### src/rtl/div_pkg.sv
// Shared types and constants for the divider bus sequencer.
// State encodings are kept as plain localparams so legacy code can match on raw values.
package div_pkg;

  localparam logic [3:0] ST_IDLE  = 4'd0;
  localparam logic [3:0] ST_START = 4'd1;
  localparam logic [3:0] ST_LD_A  = 4'd2;
  localparam logic [3:0] ST_LD_Q  = 4'd3;
  localparam logic [3:0] ST_LD_M  = 4'd4;
  localparam logic [3:0] ST_WAIT  = 4'd5;
  localparam logic [3:0] ST_CAP_R = 4'd6;
  localparam logic [3:0] ST_CAP_Q = 4'd7;
  localparam logic [3:0] ST_RESP  = 4'd8;

  typedef enum logic [3:0] {
    S_IDLE  = ST_IDLE,
    S_START = ST_START,
    S_LD_A  = ST_LD_A,
    S_LD_Q  = ST_LD_Q,
    S_LD_M  = ST_LD_M,
    S_WAIT  = ST_WAIT,
    S_CAP_R = ST_CAP_R,
    S_CAP_Q = ST_CAP_Q,
    S_RESP  = ST_RESP
  } div_seq_state_t;

  // Operand slot k appears on the core bus k cycles after the start pulse.
  localparam int OP_SLOT_A = 1;
  localparam int OP_SLOT_Q = 2;
  localparam int OP_SLOT_M = 3;

  localparam logic [7:0] DIV0_QUOT = 8'hFF;

endpackage

### src/rtl/div_bus_sequencer_if.sv
// Request, result and divider-core signals of the sequencer; slave is the sequencer side.
interface div_bus_sequencer_if;
  logic       in_valid;
  logic       in_ready;
  logic [7:0] in_a;
  logic [7:0] in_q;
  logic [7:0] in_m;
  logic       out_valid;
  logic       out_ready;
  logic [7:0] out_quot;
  logic [7:0] out_rem;
  logic       out_div0;
  logic       out_tmo;
  logic       div_start;
  logic [7:0] div_inbus;
  logic       div_done;
  logic [7:0] div_outbus;

  modport slave (
    input  in_valid, in_a, in_q, in_m, out_ready, div_done, div_outbus,
    output in_ready, out_valid, out_quot, out_rem, out_div0, out_tmo, div_start, div_inbus
  );

  modport master (
    output in_valid, in_a, in_q, in_m, out_ready, div_done, div_outbus,
    input  in_ready, out_valid, out_quot, out_rem, out_div0, out_tmo, div_start, div_inbus
  );
endinterface

### src/rtl/div_bus_sequencer_timeout_counter.sv
// Free-running cycle counter with synchronous clear and a terminal-count flag.
// Flag is combinational from the count register; clear takes priority over enable.
module timeout_counter #(
  parameter int CNT_W    = 7,
  parameter int TERM_CNT = 63
) (
  input  logic clk,
  input  logic rst,
  input  logic i_clr,
  input  logic i_en,
  output logic o_term
);

  logic [CNT_W-1:0] r_cnt;

  always_ff @(posedge clk) begin
    if (rst || i_clr) begin
      r_cnt <= '0;
    end else if (i_en) begin
      r_cnt <= r_cnt + 1'b1;
    end
  end

  assign o_term = (r_cnt == CNT_W'(TERM_CNT));

endmodule

### src/rtl/div_bus_sequencer.sv
// Serialises A/Q/M onto the divider core bus, collects remainder then quotient, returns a result.
// Result arrives 2 cycles after core done; result is held until out_ready, no new request until then.
module div_bus_sequencer
  import div_pkg::*;
#(
  parameter int TIMEOUT_CYCLES = 64,
  parameter int CNT_W          = 7
) (
  input logic                 clk,
  input logic                 rst,
  div_bus_sequencer_if.slave  bus
);

  div_seq_state_t r_state;
  div_seq_state_t w_next;
  logic [7:0]     r_a;
  logic [7:0]     r_q;
  logic [7:0]     r_m;
  logic [7:0]     r_quot;
  logic [7:0]     r_rem;
  logic           r_div0;
  logic           r_tmo;
  logic           w_accept;
  logic           w_term;
  logic           w_in_wait;
  logic           w_cnt_clr;

  assign w_accept  = bus.in_valid && (r_state == S_IDLE);
  assign w_in_wait = (r_state == S_WAIT);
  assign w_cnt_clr = !w_in_wait || bus.div_done || w_term;

  timeout_counter #(
    .CNT_W    (CNT_W),
    .TERM_CNT (TIMEOUT_CYCLES - 1)
  ) u_tmo (
    .clk    (clk),
    .rst    (rst),
    .i_clr  (w_cnt_clr),
    .i_en   (w_in_wait),
    .o_term (w_term)
  );

  always_comb begin
    w_next = r_state;
    case (r_state)
      S_IDLE:  if (w_accept) w_next = (bus.in_m == 8'h00) ? S_RESP : S_START;
      S_START: w_next = S_LD_A;
      S_LD_A:  w_next = S_LD_Q;
      S_LD_Q:  w_next = S_LD_M;
      S_LD_M:  w_next = S_WAIT;
      // done on the terminal cycle still wins over the timeout
      S_WAIT: begin
        if (bus.div_done)  w_next = S_CAP_R;
        else if (w_term)   w_next = S_RESP;
      end
      S_CAP_R: w_next = S_RESP;
      S_RESP:  if (bus.out_ready) w_next = S_IDLE;
      default: w_next = S_IDLE;
    endcase
  end

  always_ff @(posedge clk) begin
    if (rst) begin
      r_state <= S_IDLE;
      r_a     <= 8'h00;
      r_q     <= 8'h00;
      r_m     <= 8'h00;
      r_quot  <= 8'h00;
      r_rem   <= 8'h00;
      r_div0  <= 1'b0;
      r_tmo   <= 1'b0;
    end else begin
      r_state <= w_next;
      if (w_accept) begin
        r_a    <= bus.in_a;
        r_q    <= bus.in_q;
        r_m    <= bus.in_m;
        r_div0 <= (bus.in_m == 8'h00);
        r_tmo  <= 1'b0;
        if (bus.in_m == 8'h00) begin
          r_quot <= DIV0_QUOT;
          r_rem  <= bus.in_q;
        end
      end
      if (w_in_wait) begin
        if (bus.div_done) begin
          r_rem <= bus.div_outbus;
        end else if (w_term) begin
          r_tmo  <= 1'b1;
          r_quot <= 8'h00;
          r_rem  <= 8'h00;
        end
      end
      // quotient follows the remainder on the core bus by one cycle
      if (r_state == S_CAP_R) r_quot <= bus.div_outbus;
    end
  end

  always_comb begin
    bus.div_inbus = 8'h00;
    case (r_state)
      S_LD_A:  bus.div_inbus = r_a;
      S_LD_Q:  bus.div_inbus = r_q;
      S_LD_M:  bus.div_inbus = r_m;
      default: bus.div_inbus = 8'h00;
    endcase
  end

  assign bus.in_ready  = (r_state == S_IDLE);
  assign bus.out_valid = (r_state == S_RESP);
  assign bus.div_start = (r_state == S_START);
  assign bus.out_quot  = r_quot;
  assign bus.out_rem   = r_rem;
  assign bus.out_div0  = r_div0;
  assign bus.out_tmo   = r_tmo;

endmodule

### src/flat_wrapper.sv
// flat-port wrapper written by rule: the top's interface ports become plain ports
module div_bus_sequencer_flat import div_pkg::*;
#(
  parameter int TIMEOUT_CYCLES = 64,
  parameter int CNT_W          = 7
)
  (clk, rst, bus_in_valid, bus_in_a, bus_in_q, bus_in_m, bus_out_ready, bus_div_done, bus_div_outbus, bus_in_ready, bus_out_valid, bus_out_quot, bus_out_rem, bus_out_div0, bus_out_tmo, bus_div_start, bus_div_inbus);
  div_bus_sequencer_if bus_i ();
  input logic clk;
  input logic rst;
  input wire logic [$bits(bus_i.in_valid)-1:0] bus_in_valid;
  input wire logic [$bits(bus_i.in_a)-1:0] bus_in_a;
  input wire logic [$bits(bus_i.in_q)-1:0] bus_in_q;
  input wire logic [$bits(bus_i.in_m)-1:0] bus_in_m;
  input wire logic [$bits(bus_i.out_ready)-1:0] bus_out_ready;
  input wire logic [$bits(bus_i.div_done)-1:0] bus_div_done;
  input wire logic [$bits(bus_i.div_outbus)-1:0] bus_div_outbus;
  output wire logic [$bits(bus_i.in_ready)-1:0] bus_in_ready;
  output wire logic [$bits(bus_i.out_valid)-1:0] bus_out_valid;
  output wire logic [$bits(bus_i.out_quot)-1:0] bus_out_quot;
  output wire logic [$bits(bus_i.out_rem)-1:0] bus_out_rem;
  output wire logic [$bits(bus_i.out_div0)-1:0] bus_out_div0;
  output wire logic [$bits(bus_i.out_tmo)-1:0] bus_out_tmo;
  output wire logic [$bits(bus_i.div_start)-1:0] bus_div_start;
  output wire logic [$bits(bus_i.div_inbus)-1:0] bus_div_inbus;
  assign bus_i.in_valid = bus_in_valid;
  assign bus_i.in_a = bus_in_a;
  assign bus_i.in_q = bus_in_q;
  assign bus_i.in_m = bus_in_m;
  assign bus_i.out_ready = bus_out_ready;
  assign bus_i.div_done = bus_div_done;
  assign bus_i.div_outbus = bus_div_outbus;
  assign bus_in_ready = bus_i.in_ready;
  assign bus_out_valid = bus_i.out_valid;
  assign bus_out_quot = bus_i.out_quot;
  assign bus_out_rem = bus_i.out_rem;
  assign bus_out_div0 = bus_i.out_div0;
  assign bus_out_tmo = bus_i.out_tmo;
  assign bus_div_start = bus_i.div_start;
  assign bus_div_inbus = bus_i.div_inbus;
  div_bus_sequencer #(.TIMEOUT_CYCLES(TIMEOUT_CYCLES), .CNT_W(CNT_W)) u_core (.clk(clk), .rst(rst), .bus(bus_i));
endmodule
### config.mk
export PLATFORM = asap7
export DESIGN_NAME = div_bus_sequencer_flat
export DESIGN_NICKNAME = d
export VERILOG_FILES = /design/src/rtl/div_pkg.sv /design/src/rtl/div_bus_sequencer_if.sv /design/src/rtl/div_bus_sequencer_timeout_counter.sv /design/src/rtl/div_bus_sequencer.sv /design/src/flat_wrapper.sv
export SDC_FILE = /design/constraint.sdc
export NUM_CORES = 1
export LEC_CHECK = 0
export BUFFER_PORTS_ARGS = -buffer_cell BUFx3_ASAP7_75t_R
export CORE_MARGIN = 1.5
export CORE_UTILIZATION = 35
export CORNER = TC
export DETAILED_ROUTE_END_ITERATION = 6
export MAX_ROUTING_LAYER = M5
export PLACE_DENSITY_LB_ADDON = 0.2
export SKIP_LAST_GASP = 1
export SLEW_MARGIN = 0
export SYNTH_ARGS = -nofsm -noshare
export SYNTH_HDL_FRONTEND = slang
export SYNTH_HIERARCHICAL = 1
export SYNTH_MINIMUM_KEEP_SIZE = 0
export SYNTH_SLANG_ARGS = --single-unit
### constraint.sdc
# times in ps, capacitances in fF
create_clock -name clk -period 355 [get_ports clk]
set_input_delay 88.75 -clock clk [delete_from_list [all_inputs] [get_ports clk]]
set_output_delay 88.75 -clock clk [all_outputs]
set_load 1 [all_outputs]
# == Word level (Yosys, flattened, before mapping) ==
# Index checks and enable logic that the tools add are counted.
# word_totals
regBits,53
word_cells,51
output_inout_bits,29
inputBits,37
# op_classes
addsub,1
n_reduce_logical,8
n_eq_ne,11
mux,22
# ops
cell,count
$mux W8,11
$pmux W4 S8,1
$pmux W8 S3,1
$mux W4,5
$eq A4 B3 Y1 const B,3
$eq A4 B2 Y1 const B,2
$logic_not A8 Y1,1
$add A7 B1 Y7 const B,1
$eq A7 B6 Y1 const B,1
$eq A4 B1 Y1 const B,1
$eq A4 B4 Y1 const B,1
$logic_not A4 Y1,1
$mux W1,4
$logic_or A1 B1 Y1,3
$ne A3 B2 Y1 const B,1
$reduce_and A3 Y1,1
$ne A2 B1 Y1 const B,1
$ne A2 B2 Y1 const B,1
$logic_and A1 B1 Y1,1
$logic_not A1 Y1,1

# == Longest topological paths before layout ==
# Gate-level depths: netlist (run 1).
# depth
word_depth,7
mapped_depth,7
depth_no_buf,7

# == Modules after synthesis ==
# Netlist (run 1), hierarchy kept.
# by_module_without_submodules
module,area_each_um2,cells_each,seq_area_each_um2,instances
div_bus_sequencer,34.190,269,13.414,1
timeout_counter,5.540,42,2.041,1

# == Least setup slack after synthesis (run 1) ==
# OpenSTA, ideal clock, no wires.
# synth_path
kind,register to register
start,register u_core.u_tmo.r_cnt[0]
end,"register u_core.r_rem[0], in the netlist u_core/bus.out_rem[0]"
setup_ps,20.6
required_time_ps,334.4
n_path_buf,1
stages_incl_launch_ff,8
setup_slack_ps,59.1
arrival_time_ps,275.3
synth_period_minus_slack_ps,295.9
path_cell_list,DFFHQNx1 > NOR2x2 > AND4x1 > OR2x2 > AND5x1 > BUFx2 > OR5x1 > NAND2x1
# synth_between
elab_chain_len,4
# synth_lines
element,line_no,source
start: declaration,div_bus_sequencer_timeout_counter.sv:14,logic [CNT_W-1:0] r_cnt;
start signal: assignment,div_bus_sequencer_timeout_counter.sv:20,r_cnt <= r_cnt + 1'b1;
$eq A7 B6 Y1,div_bus_sequencer_timeout_counter.sv:24,assign o_term = (r_cnt == CNT_W'(TERM_CNT));
via u_core.w_term,div_bus_sequencer.sv:24,logic w_term;
$mux W8,div_bus_sequencer.sv:88,end else if (w_term) begin
$mux W8,div_bus_sequencer.sv:86,if (bus.div_done) begin
$mux W8,div_bus_sequencer.sv:85,if (w_in_wait) begin
end signal: assignment,div_bus_sequencer.sv:82,r_rem <= bus.in_q;
end signal: assignment,div_bus_sequencer.sv:87,r_rem <= bus.div_outbus;
end: declaration,div_bus_sequencer.sv:20,logic [7:0] r_rem;
# The timed path passes the listed nets, and every way through them passes these cells.
# A chain may end at the register's enable or synchronous reset.

# == Worst setup path after layout (run 1) ==
# layout_path
start,register u_core.r_state[3]
end,output bus_div_inbus[4]
# layout_between
elab_chain_len,2
word_cells_on_any_way,4
classes_between,eq/ne: 3; mux: 1
# layout_lines
element,line_no,source
start: declaration,div_bus_sequencer.sv:14,div_seq_state_t r_state;
start signal: assignment,div_bus_sequencer.sv:73,r_state <= w_next;
$eq A4 B3 Y1 or $eq A4 B2 Y1 (tied branches),div_bus_sequencer.sv:101,case (r_state)
$pmux W8 S3 (*),div_bus_sequencer.sv:101,
end: declaration,flat_wrapper.sv:25,output wire logic [$bits(bus_i.div_inbus)-1:0] bus_div_inbus;
# Mark *: on every way between the ends. The rest lies on a longest branch, timed or not.

==> impl_metrics.csv, run 1 <==
group,metric,value,unit
critical_path,worstSetupPathType,"register to output port",
sta,finalSetupTns,-1.33,ps
final_layout,multiInputGateArea,19.8,um^2
synthesis,ys.flop_type,"DFFHQNx1",
critical_path,crit-reg2reg-launch,"u_core/r_state[3]",
detailed_routing,routedWlPerCell,2.01,um
synthesis,syn_area_per_cell,0.128,um^2
synthesis,ys_top_cells_by_area,"DFFHQNx1, NAND2x1, OA211x2, INVx1, OR2x2",
final_layout,fin_cells,451,
grt,grt_first_pass_wirelength,1410,um
synthesis,synth-compound-area-share,22.7,%
synthesis,synthCells,311,
critical_path,path_cells,"BUFx3 -> NAND2x2 -> OR3x2 -> OA222x2 -> INVx2 -> BUFx3",
critical_path,critical_path_arrival,267,ps
synthesis,synth_async_sr_flop_share,0,%
sta,hold_viol,0,
synthesis,mappedNetlistArea,39.7,um^2
die,io_pins,66,
grt,overflow,0,
clocking,clk_pin_slew,30,ps
clocking,cts_tree,"done",
power,p_per_area,14500,mW/mm^2
die,core,112,um^2
synthesis,synth_top_area_share,38.9,%
critical_path,path_delay_family,"flip-flops",
final_layout,final_common_cell,"BUFx3",
detailed_routing,dr.first_iter.drc_count,109,
placement,numPortBuffers,65,
status,violations,"setup timing",
sta,final_max_slew_viol_count,0,
clocking,cts_buffer_depth,2,
critical_path,critPathRequiredTime,266,ps
clocking,holdBufCountCts,0,
final_layout,stdcell_area,48.4,um^2
sta,rsz0062_at_grt,"true",
die,dieHeight,13.7,um
synthesis,yosys.area.top_type,"DFFHQNx1",
critical_path,end_kind,"output port",
grt,grt_max_degree,30,
clocking,cts-root-buf,"BUFx4",
sta,max_freq,2810,MHz
final_layout,nFillCells,569,
synthesis,yosysSeqAreaShare,38.9,%
grt,track_usage,7.81,%
clocking,clk_latency,60,ps
run,drv_cap,0,
power,switching_share,33.1,%
sta,min_period,356,ps
synthesis,synth_xor_area_share,0,%
power,seq_power_share,40.4,%
synthesis,ys_types,34,
critical_path,crit_path_frequent_cell,"BUFx3",
sta,tightest_slew,117,ps
detailed_routing,remaining_drc_errors,0,
grt,grt_pass1_vias,2922,
critical_path,startpoint,"u_core/r_state[3]",
placement,place.gp.congestion,0.521,
final_layout,drive_above_1_share,46.4,%
final_layout,final_nets,409,
status,outcome,"finished, violations left",
sta,finalCritPeriodShare,100,%
power,power_frac_clock,19.4,%
sta,setup_viol,3,
sta,worst_slack,-0.825,ps
synthesis,synthAdderAreaFrac,0,%
final_layout,most-common-layout-cells,"BUFx3, INVx1, DFFHQNx1",
power,fin_total_pwr,0.000700,W
final_layout,syn_to_final_growth,21.7,%
critical_path,max_stage_delay,63,ps
critical_path,path_max_fanout,8,
power,ir_drop,3.91,mV
detailed_routing,num_vias,3041,
synthesis,yosys_warnings,34,
power,switchingPower,0.000231,W
placement,dpl_cell_area,46.3,um^2
final_layout,antennaDiodeCount,0,
placement,dp_hpwl,659,um
synthesis,synth_comb_area_leader,"simple AND/OR/NAND/NOR gates",
die,start_util,35.5,%
worst_hold_path,min_path_type,"primary input to register",
detailed_routing,viasPerCell,6.74,
synthesis,yosys.area_share.simple,26.6,%
placement,place_ws,36.8,ps
clocking,cts.sinks,53,
synthesis,ys_ff_latch,53,
synthesis,syn_nets,348,
sta,slew_headroom,63.4,%
critical_path,slowest_stage,"DFFHQNx1",
detailed_routing,drt_pre_antenna_iters,4,
detailed_routing,detail-route-antenna-nets,0,
critical_path,critPathLaunchType,"register",
clocking,h-tree-depth,2,
power,pwr-share-comb,40.3,%
die,core.rowCount,39,
sta,fin_skew,4.67,ps
power,power.internal,0.000468,W
worst_hold_path,hold_start,"bus_div_outbus[5]",
placement,dp_cells,437,
final_layout,seq_area,15.5,um^2
die,die_x,13.7,um
die,dieArea,186,um^2
clocking,cts_buffers,5,
detailed_routing,drt-total-wl,906,um
critical_path,crit_buf_inv,3,
power,p_leak,45.8,nW
[cells in the mapped netlist, types with 2 or more instances]
cell      number
BUFx2         16
OA21x2         7
DFFHQNx1      53
NAND2x1       36
AND5x2         2
OR4x1          4
AND3x1         3
OR2x2         17
OR3x1          6
AO21x1         3
BUFx6f         4
AND5x1         5
AND4x1         8
BUFx3          3
AND2x2         3
OA211x2       27
OR5x1         10
OA222x2        8
INVx1         57
OA33x2         7
NOR2x1        10
OA31x2         2
AO32x1         9
[power by group through the flow]
stage,Sequential (W),Combinational [W],Clock (W)
after global routing,0.000285,0.000297,0.000143
after floorplan,0.000283,0.000232,0
after CTS,0.000281,0.000279,0.000138
final,0.000282,0.000282,0.000136
after detailed placement,0.000291,0.000264,0
after global placement,0.000292,0.000264,0
[cells by family (layout without fill, tap and decap cells)]
logic type | Yosys count | after routing
buffers and inverters | 82 | 143
DFF | 53 | 53
AOI/OAI and AO/OA | 69 | 69
and+or+nand+nor | 107 | 108
[stage by stage]
step           hold slack, ps  util (%)
6_report                 48.5      43.2
4_1_cts                  46.8      43.0
5_1_grt                  43.8      43.2
3_5_place_dp             68.0      41.3
3_3_place_gp             66.8      41.3
2_1_floorplan            64.9         -
[worst paths after layout]
kind | end | slack [ps] | cells after the start
setup / recovery | bus_div_inbus[4] | -0.8 | 6
hold / removal | u_core/bus.out_quot[5] | 49 | 2
setup reg to reg | u_core/r_q[2] | 26 | 8
hold reg to reg | u_core/bus.out_rem[1] | 67 | 2
[routing by layer]
metal,GRT usage [%],wire [um]
M2,13.1,366
M3,11.4,419
M4,2.36,71
M5,2.54,48
M6,-,0
M7,-,0
[flip-flops by register name, summed over array words and instances (netlist names)]
signal,count
u_core/r_a,8
u_core/bus.out_div0,1
u_core/bus.out_tmo,1
u_core/r_state,4
u_core/r_m,8
u_core/bus.out_rem,8
u_core/bus.out_quot,8
u_core/r_q,8
u_core/u_tmo/r_cnt,7
[timing repair]
action	4_1_cts	5_1_grt
cloned	1	0
setup buffers	4	1
setup endpoints to repair	8	8
pin swaps	6	8
resized for setup	7	2
endpoints found under the hold margin	0	0
[cell type report]
| class | instances | share of cell area (%) |
|---|---|---|
| Inverter | 58 | 5.40 |
| Timing Repair Buffer | 77 | 14.2 |
| Tap cell | 78 | 4.70 |
| Clock buffer | 8 | 2.80 |
| Multi-Input combinational cell | 177 | 40.9 |
| Sequential cell | 53 | 32.0 |
Note: power is estimated with default switching activity, not from simulation.
==> inputs of run 2 (changes only) <==
--- a/config.mk
+++ b/config.mk
@@ -11,2 +11,3 @@
 export CORNER = TC
+export CTS_CLUSTER_DIAMETER = 10
 export DETAILED_ROUTE_END_ITERATION = 6
@@ -18,4 +19,2 @@
 export SYNTH_HDL_FRONTEND = slang
-export SYNTH_HIERARCHICAL = 1
-export SYNTH_MINIMUM_KEEP_SIZE = 0
 export SYNTH_SLANG_ARGS = --single-unit
==> constraint.sdc (replaced) <==
# times in ps, capacitances in fF
create_clock -name clk -period 355 [get_ports clk]
set_input_delay 17.75 -clock clk [delete_from_list [all_inputs] [get_ports clk]]
set_output_delay 17.75 -clock clk [all_outputs]
set_load 1 [all_outputs]
==> impl_metrics.csv, run 2 <==
group,metric,value,unit
sta,tightest_slew,106,ps
die,die_x,13.5,um
critical_path,crit_path_frequent_cell,"BUFx3",
critical_path,end_kind,"output port",
critical_path,path_max_fanout,9,
critical_path,max_stage_delay,73,ps
clocking,clk_pin_slew,47,ps
synthesis,syn_area_per_cell,0.137,um^2
placement,place.gp.congestion,0.577,
final_layout,nFillCells,593,
clocking,cts_setup_buffers,0,
sta,finalSetupTns,0,ps
synthesis,synth_top_area_share,39.9,%
synthesis,mappedNetlistArea,38.7,um^2
placement,dp_hpwl,663,um
final_layout,seq_area,15.5,um^2
sta,max_freq,2950,MHz
die,core,107,um^2
synthesis,ys_types,30,
detailed_routing,num_vias,3103,
die,core.rowCount,38,
synthesis,yosysMostFrequentCell,"DFFHQNx1",
placement,numPortBuffers,65,
grt,grt_first_pass_wirelength,1440,um
critical_path,path_cells,"BUFx3 -> INVx5 -> OR4x1 -> OA222x2 -> INVx1 -> BUFx3",
final_layout,most-common-layout-cells,"BUFx2, BUFx3, DFFHQNx1",
clocking,cts_buffers,5,
sta,fin_skew,6.43,ps
final_layout,final_nets,445,
detailed_routing,remaining_drc_errors,0,
detailed_routing,routedWlPerCell,1.89,um
synthesis,ys_ff_latch,53,
clocking,cts.sinks,53,
grt,track_usage,7.89,%
critical_path,path_delay_family,"buffers and inverters",
critical_path,critPathRequiredTime,337,ps
detailed_routing,drt_pre_antenna_iters,4,
synthesis,ys.flop_type,"DFFHQNx1",
run,drv_cap,0,
power,ir_drop,3.60,mV
critical_path,critPathLaunchType,"register",
placement,place_ws,72.4,ps
status,outcome,"finished, final reports clean",
synthesis,yosysSeqAreaShare,39.9,%
die,dieArea,183,um^2
worst_hold_path,min_path_type,"primary input to register",
die,dieHeight,13.5,um
synthesis,ys_top_cells_by_area,"DFFHQNx1, OA211x2, NAND2x1, OA221x2, INVx1",
detailed_routing,detail-route-antenna-nets,0,
placement,dp_cells,405,
grt,overflow,0,
synthesis,yosys.area.top_type,"DFFHQNx1",
detailed_routing,dr.first_iter.drc_count,107,
power,fin_total_pwr,0.000629,W
critical_path,slowest_stage,"DFFHQNx1",
critical_path,critical_path_arrival,321,ps
sta,min_period,339,ps
detailed_routing,drt-total-wl,916,um
die,start_util,36.0,%
synthesis,synth_async_sr_flop_share,0,%
clocking,clk_latency,59,ps
clocking,h-tree-depth,2,
power,p_leak,49.0,nW
critical_path,crit_buf_inv,4,
sta,worst_slack,16.4,ps
clocking,cts_buffer_depth,2,
critical_path,worstSetupPathType,"register to output port",
synthesis,synth_commonest_cells,"DFFHQNx1, INVx1, NAND2x1, OA211x2, OR3x1",
grt,grt_pass1_vias,2999,
sta,rsz0062_at_grt,"false",
final_layout,multiInputGateArea,19.6,um^2
final_layout,syn_to_final_growth,31.7,%
final_layout,antennaDiodeCount,0,
sta,finalCritPeriodShare,95.4,%
synthesis,yosys_warnings,1,
synthesis,synthCells,283,
final_layout,drive_above_1_share,57.0,%
synthesis,syn_nets,320,
sta,setup_viol,0,
detailed_routing,viasPerCell,6.40,
sta,final_max_slew_viol_count,0,
sta,hold_viol,0,
clocking,cts-root-buf,"BUFx2",
die,io_pins,66,
clocking,cts_tree,"done",
power,p_per_area,12300,mW/mm^2
sta,slew_headroom,67.0,%
final_layout,final_common_cell,"BUFx2",
final_layout,fin_cells,485,
grt,grt_max_degree,58,
-- run 2: per-stage QoR --
| stage | utilization (%) | instance area [um^2] | hold slack (ps) |
|---|---|---|---|
| after floorplan | - | 38.7 | 12.5 |
| after global placement | 41.7 | 44.8 | 33.5 |
| after detailed placement | 41.7 | 44.8 | 33.9 |
| after CTS | 46.9 | 50.4 | 0.710 |
| after global routing | 47.4 | 51.0 | 0.377 |
| final | 47.4 | 51.0 | 5.21 |
-- run 2: logic make-up after synthesis --
| group | Yosys count | synth area share, % |
|---|---|---|
| simple gates | 99 | 24.5 |
| flops | 53 | 39.9 |
| compound gates | 74 | 25.8 |
| xor+xnor | 1 | 0.414 |
| buf+inv | 56 | 9.38 |
-- run 2: power breakdown --
part	total [W]	leakage, nW	internal (W)	switching [W]
registers	0.000290	11.9	0.000252	0.0000379
logic	0.000244	36.1	0.000127	0.000117
clock network	0.0000956	1.02	0.0000407	0.0000549
-- run 2: worst paths after layout --
path	cells after the start	end	from	slack (ps)
max	6	bus_div_inbus[1]	u_core.r_state[3]	16
min	4	u_core.bus.out_rem[2]	bus_div_outbus[2]	5
max reg2reg	6	u_core.bus.out_rem[6]	u_core.r_state[2]	48
min reg2reg	1	u_core.u_tmo.r_cnt[0]	u_core.u_tmo.r_cnt[0]	64
-- run 2: layer usage --
layer	vias to the layer above	GRT usage, %	routed length [um]
M1	1273	-	-
M2	1657	14.1	394
M3	134	11.3	413
M4	39	1.92	67
M5	0	2.29	40
M6	0	-	0
M7	-	-	0
-- run 2: area by class of cell --
cell class                 instances  area share [%]
clock buffer                       8            1.66
inverter                          34            3.03
multi-input combinational        174            38.5
sequential                        53            30.4
tap                               76            4.35
timing repair buffer             140            22.1
-- run 2: tightest hold or removal path, cell delays in order --
cell and delay [ps]:
BUFx2 15, BUFx3 17, BUFx2 18, AO32x1 19
-- run 2: what timing repair did --
item,CTS,global route
endpoints found under the setup margin,0,8
gates resized for setup,0,2
hold buffers,65,7
endpoints found under the hold margin,45,7
==> inputs of run 3 (changes only) <==
- SYNTH_HIERARCHICAL: unset -> 1
- SYNTH_MINIMUM_KEEP_SIZE: unset -> 0
==> impl_metrics.csv, run 3 (same netlist as run 1, synthesis figures left out) <==
group,metric,value,unit
clocking,cts-root-buf,"BUFx4",
detailed_routing,drt-total-wl,900,um
worst_hold_path,hold_start,"bus_in_a[7]",
final_layout,final_common_cell,"BUFx3",
sta,slew_headroom,66.8,%
worst_hold_path,hold_depth,3,
sta,final_max_slew_viol_count,0,
clocking,cts_tree,"done",
placement,place.gp.congestion,0.529,
run,drv_cap,0,
final_layout,syn_to_final_growth,26.9,%
die,io_pins,66,
detailed_routing,routedWlPerCell,1.85,um
die,dieHeight,13.7,um
status,outcome,"finished, final reports clean",
grt,grt_max_degree,30,
placement,dp_hpwl,656,um
critical_path,worstSetupPathType,"register to output port",
grt,track_usage,7.51,%
critical_path,rrSetupSlack,37,ps
detailed_routing,remaining_drc_errors,0,
critical_path,end_kind,"output port",
grt,grt_first_pass_wirelength,1390,um
clocking,cts_buffers,5,
sta,rsz0062_at_grt,"false",
critical_path,critPathLaunchType,"register",
final_layout,most-common-layout-cells,"BUFx3, INVx1, DFFHQNx1",
power,ir_drop,3.53,mV
placement,dp_cells,435,
critical_path,reg2reg_depth,6,
sta,finalSetupTns,0,ps
clocking,cts.sinks,53,
clocking,clk_pin_slew,30,ps
die,dieArea,186,um^2
detailed_routing,detail-route-antenna-nets,0,
die,core.rowCount,39,
worst_hold_path,holdPathEnd,"u_core/r_a[7]",
critical_path,path_cells,"INVx1 -> OR4x1 -> OA222x2 -> INVx1 -> BUFx3",
die,die_x,13.7,um
detailed_routing,wl_m3,435,um
final_layout,stdcell_area,50.4,um^2
critical_path,max_stage_delay,81,ps
critical_path,critical_path_arrival,323,ps
clocking,cts_resized,0,
detailed_routing,dr.first_iter.drc_count,111,
final_layout,drive_above_1_share,49.1,%
sta,min_period,341,ps
worst_hold_path,min_path_type,"primary input to register",
sta,hold_slack,1.43,ps
power,p_leak,46.6,nW
sta,finalCritPeriodShare,96.1,%
final_layout,final_nets,446,
detailed_routing,wl_m2,360,um
power,p_per_area,13200,mW/mm^2
critical_path,crit-reg2reg-launch,"u_core/u_tmo/r_cnt[0]",
grt,grt_pass1_vias,3015,
detailed_routing,wl_m4,66,um
sta,setup_viol,0,
clocking,h-tree-depth,2,
placement,numPortBuffers,65,
detailed_routing,num_vias,3173,
clocking,clk_latency,59,ps
final_layout,antennaDiodeCount,0,
final_layout,fin_cells,487,
clocking,cts_buffer_depth,2,
sta,tightest_slew,106,ps
detailed_routing,viasPerCell,6.52,
critical_path,worstReg2RegEnd,"u_core/bus.out_rem[4]",
sta,max_freq,2930,MHz
die,core,112,um^2
critical_path,critPathRequiredTime,337,ps
placement,dpl_cell_area,46.1,um^2
critical_path,slowest_stage,"DFFHQNx1",
critical_path,path_max_fanout,9,
grt,overflow,0,
detailed_routing,drt_pre_antenna_iters,4,
sta,hold_viol,0,
critical_path,crit_path_frequent_cell,"INVx1",
die,start_util,35.5,%
sta,fin_skew,3.83,ps
## run 3: how the worst max path moves through the flow
| stage | slack (ps) | start | to | cells after the start |
|---|---|---|---|---|
| finish | 14 | u_core/r_state[2] | bus_div_inbus[6] | 5 |
| global placement | 44 | u_core/u_tmo/r_cnt[0] | u_core/bus.out_rem[1] | 6 |
| CTS | 14 | u_core/r_state[2] | bus_div_inbus[4] | 5 |
| global route | 0.8 | u_core/r_state[2] | bus_div_inbus[6] | 5 |
| floorplan | 59 | u_core/u_tmo/r_cnt[0] | u_core/bus.out_rem[0] | 7 |
| detailed placement | 42 | u_core/u_tmo/r_cnt[0] | u_core/bus.out_rem[1] | 6 |
## run 3: area by class of cell
class / instances / area (um^2)
Multi-Input combinational cell: 176 / 19.6
Clock buffer: 7 / 1.06
Tap cell: 78 / 2.27
Sequential cell: 53 / 15.5
Fill cell: 584 / 61.6
Inverter: 58 / 2.57
Timing Repair Buffer: 115 / 9.46
## run 3: worst max-delay path, delay by kind of cell (launching register included)
kind	cells	cell delay (ps)
buf+inv	3	65
simple gates	1	69
flops	1	81
compound gates	1	47
## run 3: stage by stage
step	util, %	total power (W)	setup WS (ps)
after floorplan	-	0.000515	59.1
after global placement	41.1	0.000551	44.4
after detailed placement	41.1	0.000550	41.6
after CTS	44.7	0.000668	14.4
after global routing	45.0	0.000689	0.831
final	45.0	0.000664	13.9
## run 3: where the power goes
group	internal, W	total (W)	switching [W]
Clock	0.0000588	0.000114	0.0000553
Combinational	0.000133	0.000265	0.000132
Sequential	0.000251	0.000286	0.0000347
Total	0.000442	0.000664	0.000222
## run 3: metal layers
layer,vias up,share of wire [%],GRT usage [%]
M1,1294,-,-
M2,1673,40,12.9
M3,165,48,11.4
M4,41,7.3,1.69
M5,0,4.2,2.07
M6,0,0,-
M7,-,0,-
## run 3: what timing repair did
item / in CTS / in global routing
setup buffers: 0 / 0
hold endpoints to repair: 41 / 4
hold buffers: 41 / 4
